File: src/rtl/midi_pkg.sv
// midi_pkg: shared definitions for the MIDI voice table.
//   - MIDI status nibbles and the All Notes Off controller number
//   - voice_t: one voice slot, {note, velocity}
//   - parse_state_t: byte parser states
package midi_pkg;

  localparam logic [3:0] STATUS_NOTE_OFF  = 4'h8;
  localparam logic [3:0] STATUS_NOTE_ON   = 4'h9;
  localparam logic [3:0] STATUS_CC        = 4'hB;
  localparam logic [6:0] CC_ALL_NOTES_OFF = 7'd123;

  typedef struct packed {
    logic [7:0] note;
    logic [7:0] velocity;
  } voice_t;

  typedef enum logic [1:0] {
    WAIT_STATUS,
    WAIT_DATA1,
    WAIT_DATA2,
    APPLY
  } parse_state_t;

endpackage

File: src/rtl/midi_voice_finder.sv
// midi_voice_finder: combinational slot search over the voice table.
// Optional feature macro: MIDI_VOICE_STEAL_EN (adds age input, oldest index).
// Ports:
//   notes_i       note field of every slot, slot i at [8*i +: 8]
//   on_i          slot active flags
//   note_i        note being searched for
//   age_i         3-bit age per slot, slot i at [3*i +: 3]   (steal build only)
//   match_valid_o/match_idx_o   an active slot holds note_i, and which one
//   free_valid_o/free_idx_o     lowest-index inactive slot
//   oldest_idx_o  largest age, lowest index on a tie         (steal build only)
module midi_voice_finder #(
  parameter int NUM_VOICES = 5,
  parameter int IDX_W      = 3
) (
  input  logic [8*NUM_VOICES-1:0] notes_i,
  input  logic [NUM_VOICES-1:0]   on_i,
  input  logic [7:0]              note_i,
`ifdef MIDI_VOICE_STEAL_EN
  input  logic [3*NUM_VOICES-1:0] age_i,
  output logic [IDX_W-1:0]        oldest_idx_o,
`endif
  output logic                    match_valid_o,
  output logic [IDX_W-1:0]        match_idx_o,
  output logic                    free_valid_o,
  output logic [IDX_W-1:0]        free_idx_o
);

  // Descending scan so the lowest matching/free index wins.
  always_comb begin
    match_valid_o = 1'b0;
    match_idx_o   = '0;
    free_valid_o  = 1'b0;
    free_idx_o    = '0;
    for (int i = NUM_VOICES - 1; i >= 0; i--) begin
      if (on_i[i] && (notes_i[8*i +: 8] == note_i)) begin
        match_valid_o = 1'b1;
        match_idx_o   = IDX_W'(i);
      end
      if (!on_i[i]) begin
        free_valid_o = 1'b1;
        free_idx_o   = IDX_W'(i);
      end
    end
  end

`ifdef MIDI_VOICE_STEAL_EN
  logic [2:0] best_age;

  // Strict compare keeps the lowest index on equal ages.
  always_comb begin
    best_age     = age_i[2:0];
    oldest_idx_o = '0;
    for (int i = 1; i < NUM_VOICES; i++) begin
      if (age_i[3*i +: 3] > best_age) begin
        best_age     = age_i[3*i +: 3];
        oldest_idx_o = IDX_W'(i);
      end
    end
  end
`endif

endmodule

File: src/rtl/midi_voice_table.sv
// midi_voice_table: parses a raw MIDI byte stream into note events and keeps
// a NUM_VOICES-slot {note, velocity} table for the waveform combiner.
// Optional feature macro: MIDI_VOICE_STEAL_EN (age-based voice stealing).
// Ports:
//   clk_in, rst_in (async, active low)
//   midi_byte_in/midi_byte_valid_in   byte from the UART receiver
//   midi_byte_ready_out               low only during the APPLY cycle
//   overrun_out                       sticky, byte offered while not ready
//   on_array_out                      slot active flags
//   midi_burst_data_out               slot i = {note, velocity} at [16*i +: 16]
//   midi_burst_change_out             one-cycle pulse on any table change
//
// state       | meaning
// WAIT_STATUS | idle; data bytes start a message only under running status
// WAIT_DATA1  | status accepted, expecting note / controller number
// WAIT_DATA2  | expecting velocity / controller value
// APPLY       | one cycle: update table, byte input not ready
module midi_voice_table
  import midi_pkg::*;
#(
  parameter int         NUM_VOICES   = 5,
  parameter logic [3:0] MIDI_CHANNEL = 4'd0
) (
  input  logic                       clk_in,
  input  logic                       rst_in,
  input  logic [7:0]                 midi_byte_in,
  input  logic                       midi_byte_valid_in,
  output logic                       midi_byte_ready_out,
  output logic                       overrun_out,
  output logic [NUM_VOICES-1:0]      on_array_out,
  output logic [16*NUM_VOICES-1:0]   midi_burst_data_out,
  output logic                       midi_burst_change_out
);

  localparam int IDX_W = (NUM_VOICES > 1) ? $clog2(NUM_VOICES) : 1;

  parse_state_t                  state_q;
  logic                          rs_valid_q;
  logic [3:0]                    rs_type_q;
  logic [6:0]                    data1_q, data2_q;
  voice_t [NUM_VOICES-1:0]       voices_q;
  logic [NUM_VOICES-1:0]         on_q;
  logic                          change_q, overrun_q, ready_q;

  logic [8*NUM_VOICES-1:0]       notes_flat;
  logic                          match_valid, free_valid;
  logic [IDX_W-1:0]              match_idx, free_idx;
  logic                          alloc_en;
  logic [IDX_W-1:0]              alloc_idx;

  always_comb begin
    notes_flat = '0;
    for (int i = 0; i < NUM_VOICES; i++) notes_flat[8*i +: 8] = voices_q[i].note;
  end

  logic [7:0] note_cur;
  assign note_cur = {1'b0, data1_q};

`ifdef MIDI_VOICE_STEAL_EN
  logic [2:0]              age_q [NUM_VOICES];
  logic [3*NUM_VOICES-1:0] age_flat;
  logic [IDX_W-1:0]        oldest_idx;

  always_comb begin
    age_flat = '0;
    for (int i = 0; i < NUM_VOICES; i++) age_flat[3*i +: 3] = age_q[i];
  end
`endif

  midi_voice_finder #(.NUM_VOICES(NUM_VOICES), .IDX_W(IDX_W)) u_finder (
    .notes_i       (notes_flat),
    .on_i          (on_q),
    .note_i        (note_cur),
`ifdef MIDI_VOICE_STEAL_EN
    .age_i         (age_flat),
    .oldest_idx_o  (oldest_idx),
`endif
    .match_valid_o (match_valid),
    .match_idx_o   (match_idx),
    .free_valid_o  (free_valid),
    .free_idx_o    (free_idx)
  );

  logic is_status, is_realtime, status_accept;
  logic is_note_on, is_note_off, is_cc, note_on_vel, note_release;

  assign is_status     = midi_byte_in[7];
  assign is_realtime   = (midi_byte_in[7:3] == 5'b11111);
  assign status_accept = (midi_byte_in[3:0] == MIDI_CHANNEL) &&
                         ((midi_byte_in[7:4] == STATUS_NOTE_OFF) ||
                          (midi_byte_in[7:4] == STATUS_NOTE_ON)  ||
                          (midi_byte_in[7:4] == STATUS_CC));

  assign is_note_on   = (rs_type_q == STATUS_NOTE_ON);
  assign is_note_off  = (rs_type_q == STATUS_NOTE_OFF);
  assign is_cc        = (rs_type_q == STATUS_CC);
  assign note_on_vel  = is_note_on && (data2_q != 7'd0);
  assign note_release = is_note_off || (is_note_on && (data2_q == 7'd0));

  // With stealing a note-on can always be placed; without it a full table drops it.
`ifdef MIDI_VOICE_STEAL_EN
  assign alloc_en  = note_on_vel && !match_valid;
  assign alloc_idx = free_valid ? free_idx : oldest_idx;
`else
  assign alloc_en  = note_on_vel && !match_valid && free_valid;
  assign alloc_idx = free_idx;
`endif

  always_ff @(posedge clk_in or negedge rst_in) begin
    if (!rst_in) begin
      state_q    <= WAIT_STATUS;
      rs_valid_q <= 1'b0;
      rs_type_q  <= 4'h0;
      data1_q    <= 7'd0;
      data2_q    <= 7'd0;
      voices_q   <= '0;
      on_q       <= '0;
      change_q   <= 1'b0;
      overrun_q  <= 1'b0;
      ready_q    <= 1'b1;
`ifdef MIDI_VOICE_STEAL_EN
      for (int i = 0; i < NUM_VOICES; i++) age_q[i] <= 3'd0;
`endif
    end else begin
      change_q <= 1'b0;
      if (midi_byte_valid_in && !ready_q) overrun_q <= 1'b1;

      if (state_q == APPLY) begin
        state_q <= WAIT_STATUS;
        ready_q <= 1'b1;
        if (note_on_vel && match_valid) begin
          voices_q[match_idx].velocity <= {1'b0, data2_q};
          change_q                     <= 1'b1;
        end else if (alloc_en) begin
          voices_q[alloc_idx].note     <= note_cur;
          voices_q[alloc_idx].velocity <= {1'b0, data2_q};
          on_q[alloc_idx]              <= 1'b1;
          change_q                     <= 1'b1;
`ifdef MIDI_VOICE_STEAL_EN
          for (int i = 0; i < NUM_VOICES; i++) begin
            if (IDX_W'(i) == alloc_idx) age_q[i] <= 3'd0;
            else if (on_q[i] && (age_q[i] != 3'd7)) age_q[i] <= age_q[i] + 3'd1;
          end
`endif
        end else if (note_release && match_valid) begin
          voices_q[match_idx] <= '0;
          on_q[match_idx]     <= 1'b0;
          change_q            <= 1'b1;
        end else if (is_cc && (data1_q == CC_ALL_NOTES_OFF)) begin
          voices_q <= '0;
          on_q     <= '0;
          change_q <= 1'b1;
        end
      end else if (midi_byte_valid_in) begin
        if (is_status) begin
          // Real-time bytes pass through without touching parser state.
          if (!is_realtime) begin
            if (status_accept) begin
              rs_valid_q <= 1'b1;
              rs_type_q  <= midi_byte_in[7:4];
              state_q    <= WAIT_DATA1;
            end else begin
              rs_valid_q <= 1'b0;
              state_q    <= WAIT_STATUS;
            end
          end
        end else begin
          case (state_q)
            WAIT_STATUS: begin
              if (rs_valid_q) begin
                data1_q <= midi_byte_in[6:0];
                state_q <= WAIT_DATA2;
              end
            end
            WAIT_DATA1: begin
              data1_q <= midi_byte_in[6:0];
              state_q <= WAIT_DATA2;
            end
            WAIT_DATA2: begin
              data2_q <= midi_byte_in[6:0];
              state_q <= APPLY;
              ready_q <= 1'b0;
            end
            default: ;
          endcase
        end
      end
    end
  end

  assign midi_byte_ready_out   = ready_q;
  assign overrun_out           = overrun_q;
  assign on_array_out          = on_q;
  assign midi_burst_data_out   = voices_q;
  assign midi_burst_change_out = change_q;

endmodule

File: config.mk
export PLATFORM = ihp-sg13g2
export DESIGN_NAME = midi_voice_table
export DESIGN_NICKNAME = d
export VERILOG_FILES = /design/src/rtl/midi_pkg.sv /design/src/rtl/midi_voice_finder.sv /design/src/rtl/midi_voice_table.sv
export SDC_FILE = /design/constraint.sdc
export NUM_CORES = 1
export LEC_CHECK = 0
export BUFFER_PORTS_ARGS = -buffer_cell sg13g2_buf_4
export CAP_MARGIN = 20
export CELL_PAD_IN_SITES_DETAIL_PLACEMENT = 1
export CELL_PAD_IN_SITES_GLOBAL_PLACEMENT = 2
export CORE_ASPECT_RATIO = 0.8
export CORE_UTILIZATION = 35
export CTS_BUF_LIST = sg13g2_buf_4
export DETAILED_ROUTE_END_ITERATION = 8
export GPL_TIMING_DRIVEN = 0
export HOLD_SLACK_MARGIN = 0.12
export PLACE_DENSITY_LB_ADDON = 0.1
export SYNTH_ARGS = -nofsm -noshare
export SYNTH_HDL_FRONTEND = slang
export SYNTH_SLANG_ARGS = --single-unit
File: constraint.sdc
create_clock -name clk_in -period 4.3 [get_ports clk_in]
set_input_delay 0.215 -clock clk_in [delete_from_list [all_inputs] [get_ports clk_in]]
set_output_delay 0.215 -clock clk_in [all_outputs]
set_load 0.005 [all_outputs]
==> impl_results.md <==
- Area contributors post-synth: dfrbpq_1 (54%), a21o_1 (5.0%), o21ai_1 (4.2%), xor2_1 (4.1%), and2_1 (4.0%)
- FF+latch count, synth: between 100 and 150
- Starting Density: 35.7%
- Fmax: 366 MHz
- PD cells: approximately 200 nW/um^2
- Clock slew at reported path FFs: ~60 ps
- Hold Vio Cnt, Final: 0
- Placeable Area: approximately 28,000 sq um
- Setup_tns: 0 ps
- Unique masters post-synth: 31
- Total grt overflow: 0
- Final ANT Viol Nets: 0
- CP Launch Type: flop
- Max-cap viol count: 0
- Reg area: around 5300 sq um
- Share of layout cells above drive strength 1: a little over a fifth
- Overall Power: 2.35 mW
- IO Pins: 99
- R2R Path Start: data1_q[4]
- Most frequent cell after synthesis: dfrbpq_1
- HP Class: in -> async
- Sink Count: around 110
- Post-CTS Setup Bufs: 0
- Vias in the first global route: just under 5,000
- Die footprint: slightly above 40,000 sq um
- Crit-path most repeated cell: buf_1
- Util after Layout: a little over two fifths
- P_leak: between 900 and 1000 nW
- Inserted Diodes: 0
- Peak supply drop: around 2.4 mV
- Setup WS post-layout: between 1500 and 2000 ps
- Leading area contributor after synthesis: dfrbpq_1
- DRT Metal2 WL: between 10,000 and 15,000 um
- Register area share after synthesis: between 50% and 60%
- Reg power frac: 64.5%
- Critical Path Max Stage Delay: approximately 420 ps
- RSZ-0062 raised after global routing: false
- DP Wirelength: about 19,000 um
- DR top layer: Metal4
- Crit Path Max Fanout: 8
- Initial antenna violation count: 0
- Worst skew pair latency: just over 300 ps
- Wire length on Metal4: about 200 um
- CTS Hold Bufs: 9
- Gate Count Post-Synth: between 500 and 600
- Post-Syn Nets: about 560
- Synth top area share: around 54%
- P_int: about 1.8 mW
- Vias: 4,310
- Final Skew: around 9 ps
- Comb pwr share: between 20% and 30%
- Req. time, crit path: around 4500 ps
- Critical path endpoint: midi_burst_data_out[57]
- Critical path's slowest cell: nor4_2
- Period minus WS final: 2730 ps
- CP Capture Type: flop
- WS Path Type: reg -> reg
- Drt total wl: ~24,000 um
- Net Sw Frac: between 20% and 30%
- Final Hold Slack: around 270 ps
- Die X: 223 um
- Initial DRC Count: 207
- Synth Warn #: 1
- Max-fanout violation count: 1
- R2r endpoint: midi_burst_data_out[57]
- Worst Tran Pin Value: a little under 500 ps
- Status: complete, but fails checks
- Multi-input gate area: around 3700 sq um
- Mapped cell area: about 9900 sq um
- Clock share of power: ~16%
- PostCTS Resize Cnt: 0
- Fill count: ~1,900
- Wire per inst: 34.1 um
- First-pass GRT wire length: roughly 37,000 um
- Top cells by count, synth: dfrbpq_1 (109), inv_1 (51), nand2_1 (49), o21ai_1 (46), and2_1 (43)
- Setup violations, final: 0
- Tapcells: 0
- Layout area overhead: 20.9%
- Detailed Routing Iterations Pass 1: 4
- Mapped Avg Cell Area: roughly 18 sq um
- DRC: 0
- Routability cong.: 0.501
- Root Buffer: buf_4
- Metal3 Wirelength: between 10,000 and 15,000 um
- Crit path from: data1_q[4]
- Die height: between 150 and 200 um
- Avg Vias per Cell: 6.07
- R2R Setup Slk: ~1600 ps
- # rows: 39
- Worst path cell trace: buf_16 > buf_1 > xor2_1 > nor4_1 > a22oi_1 > buf_8 > buf_1 > nand3_1 > buf_4 > buf_1 > nor4_2 > nand3_1 > o21ai_1
- Overall routing resource usage: approximately 8.0%
- CTS tree: done
- Relative slew slack: between 80% and 90%
- Final slew viol count: 0
- Path depth of the worst reg2reg path: 13
- Final worst-path cycle share: between 60% and 70%
- Worst slack, placed: approximately 1600 ps
- Pin count of the biggest net entering global routing: 17
- Failing checks: max-fanout violations
- Synth Flop Type: dfrbpq_1
- CTS buffer count: 17
- Critical path arrival: slightly below 3000 ps
- Port Buffers: around 100
- Net load switching power: 0.521 mW
- Clk buf depth: 2
- H-tree levels: 4
- Layout Nets: slightly above 700
-- per-stage QoR --
step | std cells | cell area [sq um]
finish | 710 | 11900
global route | 710 | 11900
CTS | 710 | 11900
detailed placement | 681 | 11500
global placement | 649 | 11300
floorplan | 551 | 9860
-- critical path, delay by kind of cell, from the launching register on --
family | cells | cell delay, ps
AOI/OAI and AO/OA | 2 | 260
xor gates and xnor gates | 1 | 170
buffers and inverters | 6 | 980
DFF | 1 | 320
and+or+nand+nor | 4 | 870
-- final cells by class --
type	instances	share of cell area, %
multi-input cells	349	31.3
repair buffers	139	15.1
clock buffers	17	2.07
plain buffers	42	4.30
clock inverters	3	0.137
flip-flops and latches	109	44.8
inverters	51	2.33
-- worst min-delay path by stage --
stage                            start                     end  slack, ps  depth (start not counted)
after floorplan           rs_type_q[2]            rs_type_q[2]        260                          1
after global placement    rs_type_q[2]            rs_type_q[2]        270                          1
after detailed placement  rs_type_q[2]            rs_type_q[2]        270                          1
after CTS                       rst_in  midi_burst_data_out[4]        260                          2
after global routing            rst_in  midi_burst_data_out[4]        240                          2
final                           rst_in  midi_burst_data_out[4]        270                          2
-- power groups by stage --
stage                     Combinational [mW]  Clock (mW)  Sequential, mW
final                                  0.468       0.364            1.51
after global routing                   0.520       0.411            1.52
after CTS                              0.481       0.377            1.51
after detailed placement               0.474           0            1.54
after global placement                 0.448           0            1.53
after floorplan                        0.298           0            1.52
-- routing by layer --
layer	GRT usage [%]	vias to the layer above
Metal1	-	2244
Metal4	0	0
Metal3	14.5	42
Metal5	0	-
Metal2	17.9	2024
-- state kept, by name (all words and copies together) (netlist names) --
register               count
midi_burst_change_out      1
state_q                    2
midi_burst_data_out       80
midi_byte_ready_out        1
rs_type_q                  4
rs_valid_q                 1
data2_q                    7
on_array_out               5
overrun_out                1
data1_q                    7
-- cells in the final DEF, fill, tap and decap left out, types with 2 or more instances in the layout --
master / Yosys / final
and3_1: 6 / 6
nor4_2: 5 / 5
dfrbpq_1: 109 / 109
a221oi_1: 5 / 5
buf_2: 11 / 11
nor2b_1: 7 / 7
nand2b_1: 9 / 9
xnor2_1: 7 / 7
nor4_1: 9 / 9
nor3_1: 4 / 4
nor3_2: 2 / 2
buf_1: 18 / 50
a22oi_1: 5 / 5
mux2_1: 15 / 15
nand4_1: 8 / 8
buf_8: 7 / 7
and2_1: 43 / 43
nand3_1: 27 / 27
dlygate4sd3_1: 0 / 9
and4_1: 5 / 5
a21oi_2: 2 / 2
a21oi_1: 16 / 16
nand2_1: 49 / 49
xor2_1: 28 / 28
inv_1: 51 / 54
nor2_1: 10 / 10
o21ai_1: 46 / 46
buf_4: 5 / 120
a21o_1: 39 / 39
-- kinds of logic after synthesis --
logic type / synth area share (%)
and+or+nand+nor: 17.6
buffers and inverters: 8.02
xor gates and xnor gates: 5.15
DFF: 54.1
AOI/OAI and AO/OA: 12.3
muxes: 2.76
No activity file was read; power rests on OpenSTA's default activity.
